`config.mk`:
```
export PLATFORM = ihp-sg13g2
export DESIGN_NAME = uart_servo_cmd_parser
export DESIGN_NICKNAME = d
export VERILOG_FILES = /design/src/rtl/uart_servo_cmd_parser.sv
export SDC_FILE = /design/constraint.sdc
export NUM_CORES = 1
export LEC_CHECK = 0
export BUFFER_PORTS_ARGS = -buffer_cell sg13g2_buf_2
export CORE_MARGIN = 20
export CORE_UTILIZATION = 30
export DETAILED_ROUTE_END_ITERATION = 6
export SYNTH_ARGS = -nofsm -noshare
export SYNTH_HDL_FRONTEND = slang
export SYNTH_SLANG_ARGS = --single-unit
```
`constraint.sdc`:
```
create_clock -name i_clk -period 1.8 [get_ports i_clk]
set_input_delay 0.36 -clock i_clk [delete_from_list [all_inputs] [get_ports i_clk]]
set_output_delay 0.36 -clock i_clk [all_outputs]
set_load 0.02 [all_outputs]
```
`src/rtl/uart_servo_cmd_parser.sv`:
```
// uart_servo_cmd_parser: validates SYNC/CMD/DATA/CHK frames from uart_rx and sets the servo pulse width
//   i_clk, i_resetn          clock, asynchronous active-low reset
//   i_rx_valid, i_rx_data    received byte and its one-cycle strobe
//   i_rx_break               line break from uart_rx, aborts a frame in progress
//   o_pwm_width, o_angle     last applied pulse width (cycles) and angle
//   o_frame_ok, o_frame_err  one-cycle accept / reject pulses
//   o_err_code, o_err_count  cause of last reject (0 chk, 1 cmd, 2 range, 3 timeout/break), saturating reject count
module uart_servo_cmd_parser #(
  parameter logic [7:0]  SYNC_BYTE      = 8'hA5,
  parameter int unsigned PULSE_MIN      = 27000,
  parameter int unsigned PULSE_STEP     = 150,
  parameter int unsigned ANGLE_MAX      = 180,
  parameter int unsigned TIMEOUT_CYCLES = 270000,
  parameter int unsigned WIDTH_BITS     = 20
) (
  input  logic                  i_clk,
  input  logic                  i_resetn,
  input  logic                  i_rx_valid,
  input  logic [7:0]            i_rx_data,
  input  logic                  i_rx_break,
  output logic [WIDTH_BITS-1:0] o_pwm_width,
  output logic                  o_frame_ok,
  output logic                  o_frame_err,
  output logic [1:0]            o_err_code,
  output logic [7:0]            o_err_count,
  output logic [7:0]            o_angle
);
  localparam int unsigned TW = $clog2(TIMEOUT_CYCLES);
  localparam logic [TW-1:0] TLAST = TW'(TIMEOUT_CYCLES - 1);
  localparam logic [WIDTH_BITS-1:0] PMIN = WIDTH_BITS'(PULSE_MIN);
  localparam logic [WIDTH_BITS-1:0] PSTEP = WIDTH_BITS'(PULSE_STEP);
  localparam logic [WIDTH_BITS-1:0] PCENTRE = WIDTH_BITS'(PULSE_MIN + 90 * PULSE_STEP);
  typedef enum logic [2:0] {IDLE, WAIT_CMD, WAIT_DATA, WAIT_CHK, APPLY} state_t;
  state_t state, state_d;
  logic [7:0] cmd, cmd_d, data, data_d, angle_d, count_d, new_angle;
  logic [TW-1:0] tmo, tmo_d;
  logic [WIDTH_BITS-1:0] width_d, new_width;
  logic [1:0] code_d;
  logic ok_d, err_d, cmd_bad, range_bad, apply_ok;
  assign cmd_bad = cmd != 8'h01 && cmd != 8'h02;
  assign range_bad = cmd == 8'h01 && 32'(data) > ANGLE_MAX;
  assign apply_ok = !cmd_bad && !range_bad;
  assign new_angle = cmd == 8'h01 ? data : 8'd90;
  assign new_width = PMIN + WIDTH_BITS'(new_angle) * PSTEP;
  always_comb begin
    state_d = state;
    cmd_d = cmd;
    data_d = data;
    tmo_d = '0;
    ok_d = 1'b0;
    err_d = 1'b0;
    code_d = o_err_code;
    width_d = o_pwm_width;
    angle_d = o_angle;
    if (state != IDLE && i_rx_break) begin
      err_d = 1'b1;
      code_d = 2'd3;
      state_d = IDLE;
    end else if (state == APPLY) begin
      state_d = IDLE;
      ok_d = apply_ok;
      err_d = !apply_ok;
      code_d = cmd_bad ? 2'd1 : range_bad ? 2'd2 : o_err_code;
      width_d = apply_ok ? new_width : o_pwm_width;
      angle_d = apply_ok ? new_angle : o_angle;
    end else if (i_rx_valid) begin
      case (state)
        IDLE: state_d = i_rx_data == SYNC_BYTE ? WAIT_CMD : IDLE;
        WAIT_CMD: begin
          cmd_d = i_rx_data;
          state_d = WAIT_DATA;
        end
        WAIT_DATA: begin
          data_d = i_rx_data;
          state_d = WAIT_CHK;
        end
        default: begin
          err_d = i_rx_data != (cmd ^ data);
          code_d = err_d ? 2'd0 : o_err_code;
          state_d = err_d ? IDLE : APPLY;
        end
      endcase
    end else if (state != IDLE) begin
      // inter-byte gap inside a frame; a valid byte above restarts the count from zero
      err_d = tmo == TLAST;
      code_d = err_d ? 2'd3 : o_err_code;
      state_d = err_d ? IDLE : state;
      tmo_d = err_d ? '0 : tmo + 1'b1;
    end
    count_d = err_d && o_err_count != 8'hFF ? o_err_count + 8'd1 : o_err_count;
  end
  always_ff @(posedge i_clk or negedge i_resetn) begin
    if (!i_resetn) begin
      state <= IDLE;
      cmd <= '0;
      data <= '0;
      tmo <= '0;
      o_pwm_width <= PCENTRE;
      o_angle <= 8'd90;
      o_frame_ok <= 1'b0;
      o_frame_err <= 1'b0;
      o_err_code <= 2'd0;
      o_err_count <= 8'd0;
    end else begin
      state <= state_d;
      cmd <= cmd_d;
      data <= data_d;
      tmo <= tmo_d;
      o_pwm_width <= width_d;
      o_angle <= angle_d;
      o_frame_ok <= ok_d;
      o_frame_err <= err_d;
      o_err_code <= code_d;
      o_err_count <= count_d;
    end
  end
endmodule

```
# [Word level (Yosys, flattened, before mapping)]
# Index checks and enable logic that the tools add are counted.
[classes] n_addsub=3 mul=1 div_mod_pow=0 n_lt_le_gt_ge=1 eq_ne=13 shifts=0 mux=30 bitwise=3 n_reduce_logical=18
[op_table] op="19-bit two-way mux" count=5
[op_table] op="19-bit by 1-bit adder with 19-bit output (second input constant)" count=1
[op_table] op="19-bit == test (second input constant)" count=1
[op_table] op="2-bit two-way mux" count=9
[op_table] op="3-bit two-way mux" count=6
[op_table] op="15-bit by 16-bit adder with 17-bit output (first input constant)" count=1
[op_table] op="8-bit by 7-bit multiplier with 15-bit output (second input constant)" count=1
[op_table] op="3-bit case mux with 3 select lines" count=1
[op_table] op="8-bit by 1-bit adder with 8-bit output (second input constant)" count=1
[op_table] op="8-bit by 1-bit == test with 1-bit output (second input constant)" count=1
[op_table] op="8-bit == test (second input constant)" count=1
[op_table] op="8-bit greater-than comparator (second input constant)" count=1
[op_table] op="1-bit two-way mux" count=8
[op_table] op="8-bit two-way mux" count=1
[op_table] op="8-bit by 1-bit != test with 1-bit output (second input constant)" count=1
[op_table] op="8-bit by 2-bit != test with 1-bit output (second input constant)" count=1
[op_table] op="8-bit != test" count=1
[op_table] op="8-bit != test (second input constant)" count=1
[op_table] op="4-bit AND reduction" count=2
[op_table] op="4-bit nonzero test" count=2
[op_table] op="8-bit bitwise XOR" count=1
[op_table] op="1-bit logical AND" count=5
[op_table] op="5-bit AND reduction" count=1
[op_table] op="4-bit by 1-bit != test with 1-bit output (second input constant)" count=1
[op_table] op="other kinds (12)" count=15
[word_totals] ff_bits=78 latch_bits=0 ramBits=0 mem_bits_ro=0 inputBits=12 output_inout_bits=40 elab_cells=79 n_memories=0

# [Logic depth before layout (Yosys ltp)]
# Gate-level depths: netlist (run 1).
[logic_depth] ltp_word=8 ltp_mapped=15 ltp_nobuf=12

# [Worst setup path after synthesis (run 1)]
# OpenSTA, ideal clock, no wires.
[synth_path] kind="reg-to-reg" from="register data[5]" to="register o_pwm_width[10]" setup_time_ns=0.122 t_arrival_ns=1.880 required_ns=1.678 path_slack_ns=-0.202 stages_incl_launch_ff=14 path_buffers=1 period_less_slack_ns=2.002 cell_sequence="dfrbpq_1 -> buf_16 -> a21o_1 -> nor2b_1 -> xnor2_1 -> xnor2_1 -> nor2b_2 -> nand2b_1 -> a21o_2 -> mux2_1 -> xor2_1 -> nand2_1 -> xnor2_1 -> mux2_1"
[synth_between] elab_chain_cells=5 elab_cells_between_ends=8 cone_classes="add/sub (1); mul (1); order compare (1); mux (1); reduce/logical (4)"
[synth_rtl] item="start: declaration" line="35" text="logic [7:0] cmd, cmd_d, data, data_d, angle_d, count_d, new_angle;"
[synth_rtl] item="start signal: assignment" line="107" text="data <= data_d;"
[synth_rtl] item="parallel branches: the longest is 5 deep, another holds 15-bit by 16-bit adder with 17-bit output"
[synth_rtl] item="end signal: assignment" line="109" text="o_pwm_width <= width_d;"
[synth_rtl] item="end: declaration" line="21" text="output logic [WIDTH_BITS-1:0] o_pwm_width,"
# Several ways; the timed one is not identified.
# A chain may end at the register's enable or synchronous reset.

# [Final worst setup path (run 1)]
[layout_path] from="register data[5]" to="register o_pwm_width[13]"
# The elaborated chain is that of the path after synthesis.

==> flow_summary.json, run 1 <==
{
  "max_slew_margin_pct": 90.96,
  "synth-simple-area-share_pct": 24.89,
  "internal_power_w": 0.003828,
  "leakage_nw": 1242,
  "dpl.cell_count": 982,
  "cellPowerDensity_nw_per_um2": 346.0,
  "worstPathMaxFanout": 6,
  "die_w_um": 222.7,
  "ys_types": 38,
  "drc": 0,
  "violations": "fanout limit, setup timing",
  "dr.pass1.iters": 4,
  "hold_violations": 0,
  "coreArea_um2": 32410,
  "synthMuxAreaShare_pct": 3.641,
  "ys_seq_area_share_pct": 35.21,
  "start_kind": "register",
  "io_pins": 52,
  "place_congestion": 0.5040,
  "rsz0062_at_grt": "yes",
  "synth_xor_area_share_pct": 12.03,
  "utilization_pct": 42.33,
  "grt_pass1_vias": 6038,
  "via_per_inst": 5.661,
  "hold_path_depth": 2,
  "end_kind": "register",
  "swShare_pct": 19.34,
  "io_buffers": 46,
  "cts_buffer_depth": 2,
  "syn_inst": 717,
  "drv_cap": 0,
  "start_util_pct": 30.91,
  "cts_made_buffers": 17,
  "antenna_found_initial": 0,
  "clockPowerShare_pct": 41.2,
  "finClkSkew_ns": 0.009566,
  "cts_root_buf": "buf_8",
  "clock_latency_ns": 0.30,
  "rows": 47,
  "synthToLayoutAreaGrowth_pct": 36.93,
  "r2r_cells": 14,
  "vias": 5972,
  "synthFlopType": "dfrbpq_1",
  "grt_pass1_wl_um": 36990,
  "combPwrFrac_pct": 13.0,
  "worstPathRequired_ns": 1.98,
  "setup_viol": 14,
  "worst_pin_slew_ns": 0.2266,
  "max-vdd-ir-drop_v": 0.01693,
  "power_frac_seq_pct": 45.8,
  "critPathKind": "reg -> reg",
  "finalNetCount": 1054,
  "grtUsageTotal_pct": 6.334,
  "report.power.total_w": 0.004747,
  "path_clk_slew_ns": 0.03,
  "status": "finished with violations",
  "antenna_cells": 0,
  "overflow": 0,
  "instances_no_fill": 1055,
  "holdBufCountCts": 0,
  "fin_setup_tns_ns": -2.096,
  "place_hpwl_um": 18290,
  "nWellTaps": 0,
  "wl_um": 23290,
  "synth_comb_area_leader": "simple AND/OR/NAND/NOR gates",
  "setup_slack_ns": -0.2512,
  "ys_top_cells_by_area": "dfrbpq_1, xnor2_1, o21ai_1",
  "synth.ff_latch_count": 72,
  "syn_area_per_cell_um2": 13.97,
  "clock.fmax_mhz": 487.5,
  "place_ws_ns": -0.3165,
  "post_drt_wl_per_cell_um": 22.07,
  "fin_crit_ns": 2.051,
  "hp-class": "in -> reg",
  "cts_sinks": 72,
  "die_h_um": 222.7,
  "final_layout_size_suffix_gt1_share_pct": 18.67,
  "synth_top_cell_by_area": "dfrbpq_1",
  "cp.arrival_ns": 2.23,
  "drv_fanout": 1,
  "yosysWarnings": 1,
  "slew_viol_final": 0,
  "yosysTopAreaCellShare_pct": 35.21,
  "p_switching_w": 0.0009178,
  "grt_max_degree": 17,
  "ant_nets": 0,
  "syn-cell-area_um2": 10020,
  "dr.first_iter.drc_count": 192,
  "synth-compound-area-share_pct": 17.42,
  "htreeDepth": 4,
  "dieArea_um2": 49610,
  "post-route-period-util_pct": 114.0,
  "cts_tree": "built"
}
## placed cells by master (no fill, tap or decap), types with 7 or more instances in the layout
cell,synthesis,layout
a21o_1,18,18
a21oi_1,53,48
a21oi_2,2,7
a221oi_1,18,18
a22oi_1,13,13
buf_1,41,245
buf_16,1,16
buf_2,13,90
buf_4,0,17
buf_8,0,13
dfrbpq_1,72,62
dfrbpq_2,0,10
inv_1,38,42
mux2_1,19,16
nand2_1,58,53
nand2b_1,18,16
nand3_1,26,26
nand3b_1,7,7
nand4_1,10,10
nor2_1,69,61
nor2_2,1,9
nor2b_1,8,7
nor3_1,23,18
nor4_1,14,10
nor4_2,3,7
o21ai_1,65,65
or2_1,9,9
xnor2_1,63,63
xor2_1,20,20
## per-stage QoR
stage / cell area (um2) / hold WS [ns]
2_1_floorplan: 10080 / 0.2624
3_3_place_gp: 12170 / 0.2726
3_5_place_dp: 12170 / 0.2763
4_1_cts: 13310 / 0.2166
5_1_grt: 13720 / 0.2238
6_report: 13720 / 0.2422
## critical path: stages, from the launching register on
cell and delay [ns]:
dfrbpq_2 0.24, xor2_1 0.20, buf_2 0.13, nand4_1 0.12
and4_1 0.13, buf_1 0.08, a221oi_1 0.19, buf_2 0.14
o21ai_1 0.06, a22oi_1 0.10, a21oi_2 0.08, mux2_2 0.17
nor2_2 0.10, nand4_1 0.13, nand3_1 0.06
## Yosys cell counts (2+ instances only)
master,count
nand2_1,58
o21ai_1,65
buf_2,13
a21oi_2,2
nand4_1,10
nand3b_1,7
nand2b_1,18
xnor2_1,63
a221oi_1,18
and4_1,6
and2_1,8
or3_1,6
a21o_1,18
nor2_1,69
buf_1,41
nand3_1,26
nor4_2,3
and3_1,5
a22oi_1,13
nor4_1,14
or2_1,9
nor2b_1,8
or4_1,3
a21oi_1,53
nor3_1,23
inv_1,38
dfrbpq_1,72
mux2_1,19
xor2_1,20
## area by class of cell
class / instances / area (um2)
Fill cell: 2038 / 18690
Clock buffer: 24 / 800.2
Tie cell: 5 / 36.29
Inverter: 39 / 232.2
Multi-Input combinational cell: 550 / 5986
Sequential cell: 72 / 3545
Timing Repair Buffer: 357 / 3074
Clock inverter: 8 / 43.55
## per-layer routing
| layer | part of all wire (%) | GRT usage (%) | wire length (um) |
|---|---|---|---|
| Metal3 | 45 | 10.70 | 10470 |
| Metal2 | 52 | 14.94 | 12140 |
| Metal4 | 2.9 | 0.1252 | 684 |
| Metal5 | 0 | 0 | 0 |
## final timing paths
path / from / to / slack [ns]
hold / removal: i_rx_break / state[1] / 0.24
setup reg to reg: data[5] / o_pwm_width[13] / -0.25
min in group asynchronous: i_resetn / o_angle[1] / 0.27
setup / recovery: data[5] / o_pwm_width[13] / -0.25
max in group asynchronous: i_resetn / o_pwm_width[8] / 1.04
hold reg to reg: tmo[0] / tmo[0] / 0.27
## registers in the layout, summed over array words and instances, names as in the netlist
register and flops:
cmd 8, data 8, o_angle 8, o_err_code 2, o_err_count 8, o_frame_err 1, o_frame_ok 1, o_pwm_width 14
state 3, tmo 19
## what timing repair did
item	CTS	global route
setup buffers	21	21
gates resized for setup	32	59
endpoints found under the setup margin	25	36
cloned	0	0
pin swaps	32	39
## power by group through the flow
stage | registers (W) | clock network, W | logic [W]
3_5_place_dp | 0.00219 | 0 | 0.000564
6_report | 0.00217 | 0.00196 | 0.000616
3_3_place_gp | 0.00219 | 0 | 0.000558
4_1_cts | 0.00217 | 0.00199 | 0.000592
5_1_grt | 0.00218 | 0.00206 | 0.000676
2_1_floorplan | 0.00219 | 0 | 0.000321
## logic make-up after synthesis
| group | after synthesis |
|---|---|
| other cells | 1 |
| buf+inv | 94 |
| mux | 20 |
| compound gates | 170 |
| xor+xnor | 83 |
| simple gates | 277 |
| flops | 72 |
Power figures use the tool's default switching activity.
==> run 2: changes to the inputs <==
==> constraint.sdc (replaced) <==
create_clock -name i_clk -period 2 [get_ports i_clk]
set_input_delay 0.4 -clock i_clk [delete_from_list [all_inputs] [get_ports i_clk]]
set_output_delay 0.4 -clock i_clk [all_outputs]
set_load 0.02 [all_outputs]
==> run 2 against run 1 <==
Net effect:
- the run still ends with fanout limit, setup timing unresolved
- clock-buffer cell count decreased by 7
- via count decreased by 3.1%
- utilization decreased by 1.9 points
- critical path type unchanged
- critical endpoint unchanged
- highest routed layer unchanged
==> flow_summary.json, run 2 (synthesis gave the netlist of run 1 again) <==
{
  "ant_nets": 0,
  "start_util_pct": 30.91,
  "vias": 5788,
  "drv_fanout": 1,
  "cp.arrival_ns": 2.21,
  "io_buffers": 46,
  "finalNetCount": 1001,
  "grt_pass1_vias": 5883,
  "nWellTaps": 0,
  "start_kind": "register",
  "drc": 0,
  "grt_max_degree": 17,
  "post-route-period-util_pct": 102.0,
  "cts_sinks": 72,
  "worstPathMaxFanout": 4,
  "cts_buffer_depth": 2,
  "rrSetupSlack_ns": -0.04,
  "slew_viol_final": 0,
  "layout_common_cells": "buf_1, buf_2, dfrbpq_1",
  "antenna_found_initial": 0,
  "max_slew_margin_pct": 89.92,
  "place_congestion": 0.4978,
  "die_h_um": 222.7,
  "leakage_nw": 1277,
  "path_clk_slew_ns": 0.03,
  "holdBufCountCts": 0,
  "r2r-start": "data[4]",
  "rows": 47,
  "post_drt_wl_per_cell_um": 22.69,
  "r2r_cells": 15,
  "dr.first_iter.drc_count": 242,
  "finClkSkew_ns": 0.01074,
  "wl_um": 22570,
  "top_regs": "tmo: 19 flops, o_pwm_width: 14 flops",
  "coreArea_um2": 32410,
  "status": "finished with violations",
  "regMostFlops": "tmo",
  "setup.worst_path.end": "o_pwm_width[13]",
  "synthToLayoutAreaGrowth_pct": 30.65,
  "place_hpwl_um": 17820,
  "cts_made_buffers": 17,
  "end_kind": "register",
  "worst_pin_slew_ns": 0.2528,
  "report.power.total_w": 0.004198,
  "critPathKind": "reg -> reg",
  "max-vdd-ir-drop_v": 0.007202,
  "die_w_um": 222.7,
  "instances_no_fill": 995,
  "hold_violations": 0,
  "setup_viol": 6,
  "dpl.cell_count": 942,
  "clock_latency_ns": 0.30,
  "mostFrequentLayoutCell": "buf_1",
  "clock.fmax_mhz": 490.0,
  "via_per_inst": 5.817,
  "grt_pass1_wl_um": 35740,
  "hp-class": "in -> reg",
  "antenna_cells": 0,
  "violations": "fanout limit, setup timing",
  "overflow": 0,
  "setup_slack_ns": -0.04091,
  "dr.pass1.iters": 5,
  "htreeDepth": 4,
  "critPathLaunch": "data[4]",
  "worstPathRequired_ns": 2.17,
  "cts_root_buf": "buf_8",
  "drv_cap": 0,
  "fin_setup_tns_ns": -0.1819,
  "fin_crit_ns": 2.041,
  "dieArea_um2": 49610,
  "cts_tree": "built",
  "io_pins": 52,
  "largest_reg_flops": 19,
  "r2r_end": "o_pwm_width[13]",
  "rsz0062_at_grt": "yes",
  "grtUsageTotal_pct": 6.137,
  "final_layout_size_suffix_gt1_share_pct": 16.18,
  "cellPowerDensity_nw_per_um2": 320.8
}
==> run 2: through the flow <==
step	hold slack, ns	instance area [um2]	worst slack [ns]	utilization (%)
floorplan	0.2624	10050	0.006196	-
global placement	0.2723	11790	-0.1073	36.37
detailed placement	0.2759	11790	-0.1089	36.37
CTS	0.2476	12900	-0.03948	39.81
global route	0.2588	13090	-0.2335	40.39
finish	0.2738	13090	-0.04091	40.39
==> run 2: per-layer routing <==
metal,wire length [um],global-route usage (%),vias to the layer above
Metal3,10450,10.37,108
Metal2,11420,14.42,2607
Metal5,0,0,-
Metal1,-,-,3073
Metal4,703,0.1788,0
==> run 2: critical path, stage by stage (launching register included) <==
cell	delay, ns
dfrbpq_2	0.23
xnor2_1	0.13
xnor2_1	0.12
buf_2	0.11
xnor2_1	0.12
xnor2_1	0.16
buf_1	0.11
buf_2	0.08
xor2_1	0.16
nor2_1	0.07
and3_1	0.12
nor4_2	0.14
a21oi_2	0.10
nor2_2	0.10
nand4_1	0.12
nand3_1	0.06
==> run 2: how the worst min path moves through the flow <==
stage / startpoint / to / slack, ns / depth (start not counted)
floorplan: o_pwm_width[11] / o_pwm_width[11] / 0.26 / 2
global placement: o_pwm_width[7] / o_pwm_width[7] / 0.27 / 2
detailed placement: o_pwm_width[9] / o_pwm_width[9] / 0.28 / 2
CTS: i_rx_break / state[1] / 0.25 / 2
global route: i_rx_break / state[1] / 0.26 / 2
finish: i_rx_break / state[1] / 0.27 / 2
==> run 2: report_power, final <==
part           switching (W)  total (W)  internal (W)
clock               0.000495    0.00170       0.00121
combinational       0.000291   0.000538      0.000247
sequential         0.0000167    0.00196       0.00194
total               0.000803    0.00420       0.00339
==> run 2: final cells by class <==
type,instances,area (um2)
clock buffers,17,749.3
clock inverters,8,43.55
fillers,2059,19320
inverters,39,219.5
multi-input cells,550,5946
flip-flops and latches,72,3538
tie cells,5,36.29
repair buffers,304,2555
==> run 2: repair_timing <==
item | CTS | global route
endpoints found under the setup margin | 8 | 16
setup buffers | 19 | 11
pin swaps | 29 | 27
gates resized for setup | 35 | 21
==> run 3: changes to the inputs <==
--- a/config.mk
+++ b/config.mk
@@ -8,6 +8,7 @@
 export BUFFER_PORTS_ARGS = -buffer_cell sg13g2_buf_2
 export CORE_MARGIN = 20
 export CORE_UTILIZATION = 30
+export CTS_BUF_LIST = sg13g2_buf_4 sg13g2_buf_8
 export DETAILED_ROUTE_END_ITERATION = 6
 export SYNTH_ARGS = -nofsm -noshare
 export SYNTH_HDL_FRONTEND = slang
==> run 3 against run 2 <==
Net effect:
- the flow still finishes with violations (fanout limit, setup timing)
- sequential power about the same
- combinational power about the same
- total power down 16%
- sequential cell count unchanged
- non-clock buffer count up 1
- utilization down 1.1 points
- sequential share of layout area up 0.78 points
- cell count up 0.10%
- clock-buffer cell count unchanged
- critical path type unchanged
- critical endpoint is now o_pwm_width[14]
- largest cell class unchanged
==> flow_summary.json, run 3 (synthesis gave the netlist of run 1 again) <==
{
  "crit_buf_inv": 2,
  "antenna_cells": 0,
  "max-vdd-ir-drop_v": 0.007759,
  "metal4WireLength_um": 926,
  "leakage_nw": 1286,
  "fin_crit_ns": 2.082,
  "io_pins": 52,
  "setup_slack_ns": -0.08228,
  "place_congestion": 0.4978,
  "max_slew_margin_pct": 89.64,
  "vias": 5836,
  "place_ws_ns": -0.1089,
  "grt_max_degree": 17,
  "clock_latency_ns": 0.23,
  "worstPathRequired_ns": 2.10,
  "critPathKind": "reg -> reg",
  "dr.pass1.iters": 4,
  "dr.first_iter.drc_count": 261,
  "grt_pass1_vias": 5899,
  "largest_reg_flops": 19,
  "worst_pin_slew_ns": 0.2598,
  "drv_fanout": 1,
  "ant_nets": 0,
  "slew_viol_final": 0,
  "drv_cap": 0,
  "cts_sinks": 72,
  "end_kind": "register",
  "ff_latch_area_um2": 3536,
  "cts_made_buffers": 17,
  "place_area_um2": 11790,
  "final_cell_area_um2": 12720,
  "start_util_pct": 30.91,
  "status": "finished with violations",
  "crit_slowest_cell": "xnor2_1",
  "post-route-period-util_pct": 104.1,
  "overflow": 0,
  "holdBufCountCts": 0,
  "htreeDepth": 4,
  "rsz0062_at_grt": "yes",
  "via_per_inst": 5.859,
  "max_stage_delay_ns": 0.24,
  "path_cells": "buf_2 > buf_2 > o21ai_1 > o21ai_1 > xnor2_1 > nand2_1 > nor4_1 > or4_1 > nor3_2 > a221oi_1 > mux2_1 > and2_1 > a22oi_1 > nand3b_1",
  "drc": 0,
  "fin_setup_tns_ns": -0.2801,
  "multi_input_area_um2": 5942,
  "violations": "fanout limit, setup timing",
  "finalNetCount": 1002,
  "wl_metal3_um": 10370,
  "cellPowerDensity_nw_per_um2": 276.9,
  "post_drt_wl_per_cell_um": 22.49,
  "wl_metal2_um": 11110,
  "hold_violations": 0,
  "clock.fmax_mhz": 480.2,
  "dieArea_um2": 49610,
  "mostFrequentLayoutCell": "buf_1",
  "final_layout_size_suffix_gt1_share_pct": 16.47,
  "cts_buffer_depth": 2,
  "cts_root_buf": "buf_8",
  "place_hpwl_um": 17820,
  "grt_pass1_wl_um": 35540,
  "antenna_found_initial": 0,
  "cp.arrival_ns": 2.18,
  "worstPathMaxFanout": 7,
  "nWellTaps": 0,
  "regMostFlops": "tmo",
  "coreArea_um2": 32410,
  "die_h_um": 222.7,
  "synthToLayoutAreaGrowth_pct": 26.93,
  "die_w_um": 222.7,
  "start_kind": "register",
  "hp-class": "reg -> reg",
  "top_regs": "tmo: 19 flops, o_pwm_width: 14 flops",
  "path_delay_family": "simple AND/OR/NAND/NOR gates",
  "grtUsageTotal_pct": 6.117,
  "wl_um": 22410,
  "finClkSkew_ns": 0.007913,
  "path_clk_slew_ns": 0.03,
  "layout_common_cells": "buf_1, buf_2, dfrbpq_1",
  "io_buffers": 46,
  "cts_tree": "built",
  "rows": 47,
  "nFillCells": 2100,
  "setup_viol": 7
}
## run 3: cell count changes in the layout (fill, tap and decap cells not counted), sizes merged
cell and delta:
buf +1
## run 3: power breakdown
group	internal [W]	switching (W)
logic	0.000246	0.000290
clock network	0.000629	0.000399
registers	0.00194	0.0000167
total	0.00281	0.000705
## run 3: final timing paths
check / start / end / cells after the start / slack (ns)
worst min-delay path: o_pwm_width[7] / o_pwm_width[7] / 2 / 0.28
worst max-delay path: data[5] / o_pwm_width[14] / 14 / -0.08
worst min register to register: o_pwm_width[7] / o_pwm_width[7] / 2 / 0.28
min in group asynchronous: i_resetn / o_pwm_width[5] / 1 / 0.41
worst max register to register: data[5] / o_pwm_width[14] / 14 / -0.08
max in group asynchronous: i_resetn / cmd[3] / 3 / 1.07
## run 3: layer usage
metal	vias up	global-route usage (%)	part of all wire (%)
Metal3	138	10.44	46
Metal1	3076	-	-
Metal2	2622	14.15	50
Metal5	-	0	0
Metal4	0	0.2772	4.1
## run 3: timing repair
item,4_1_cts,5_1_grt
setup endpoints to repair,8,17
resized for setup,40,19
setup buffers,19,11
gates cloned,0,0
pin swaps,32,32
## run 3: tightest hold or removal path, stage by stage (launching register included)
cell	delay, ns
dfrbpq_1	0.17
nand2_1	0.03
o21ai_1	0.04
## run 3: layout make-up
| type | count | area share, % |
|---|---|---|
| Clock inverter | 8 | 0.3425 |
| Multi-Input combinational cell | 550 | 46.73 |
| Timing Repair Buffer | 305 | 19.93 |
| Clock buffer | 17 | 3.154 |
| Sequential cell | 72 | 27.81 |
| Tie cell | 5 | 0.2854 |
| Inverter | 39 | 1.741 |
## run 3: through the flow
step	hold WS (ns)	util, %	power (W)	std cells
2_1_floorplan	0.2624	-	0.002262	721
3_3_place_gp	0.2723	36.37	0.002460	942
3_5_place_dp	0.2759	36.37	0.002464	942
4_1_cts	0.2839	38.72	0.003536	986
5_1_grt	0.2880	39.24	0.003663	996
6_report	0.2806	39.24	0.003521	996
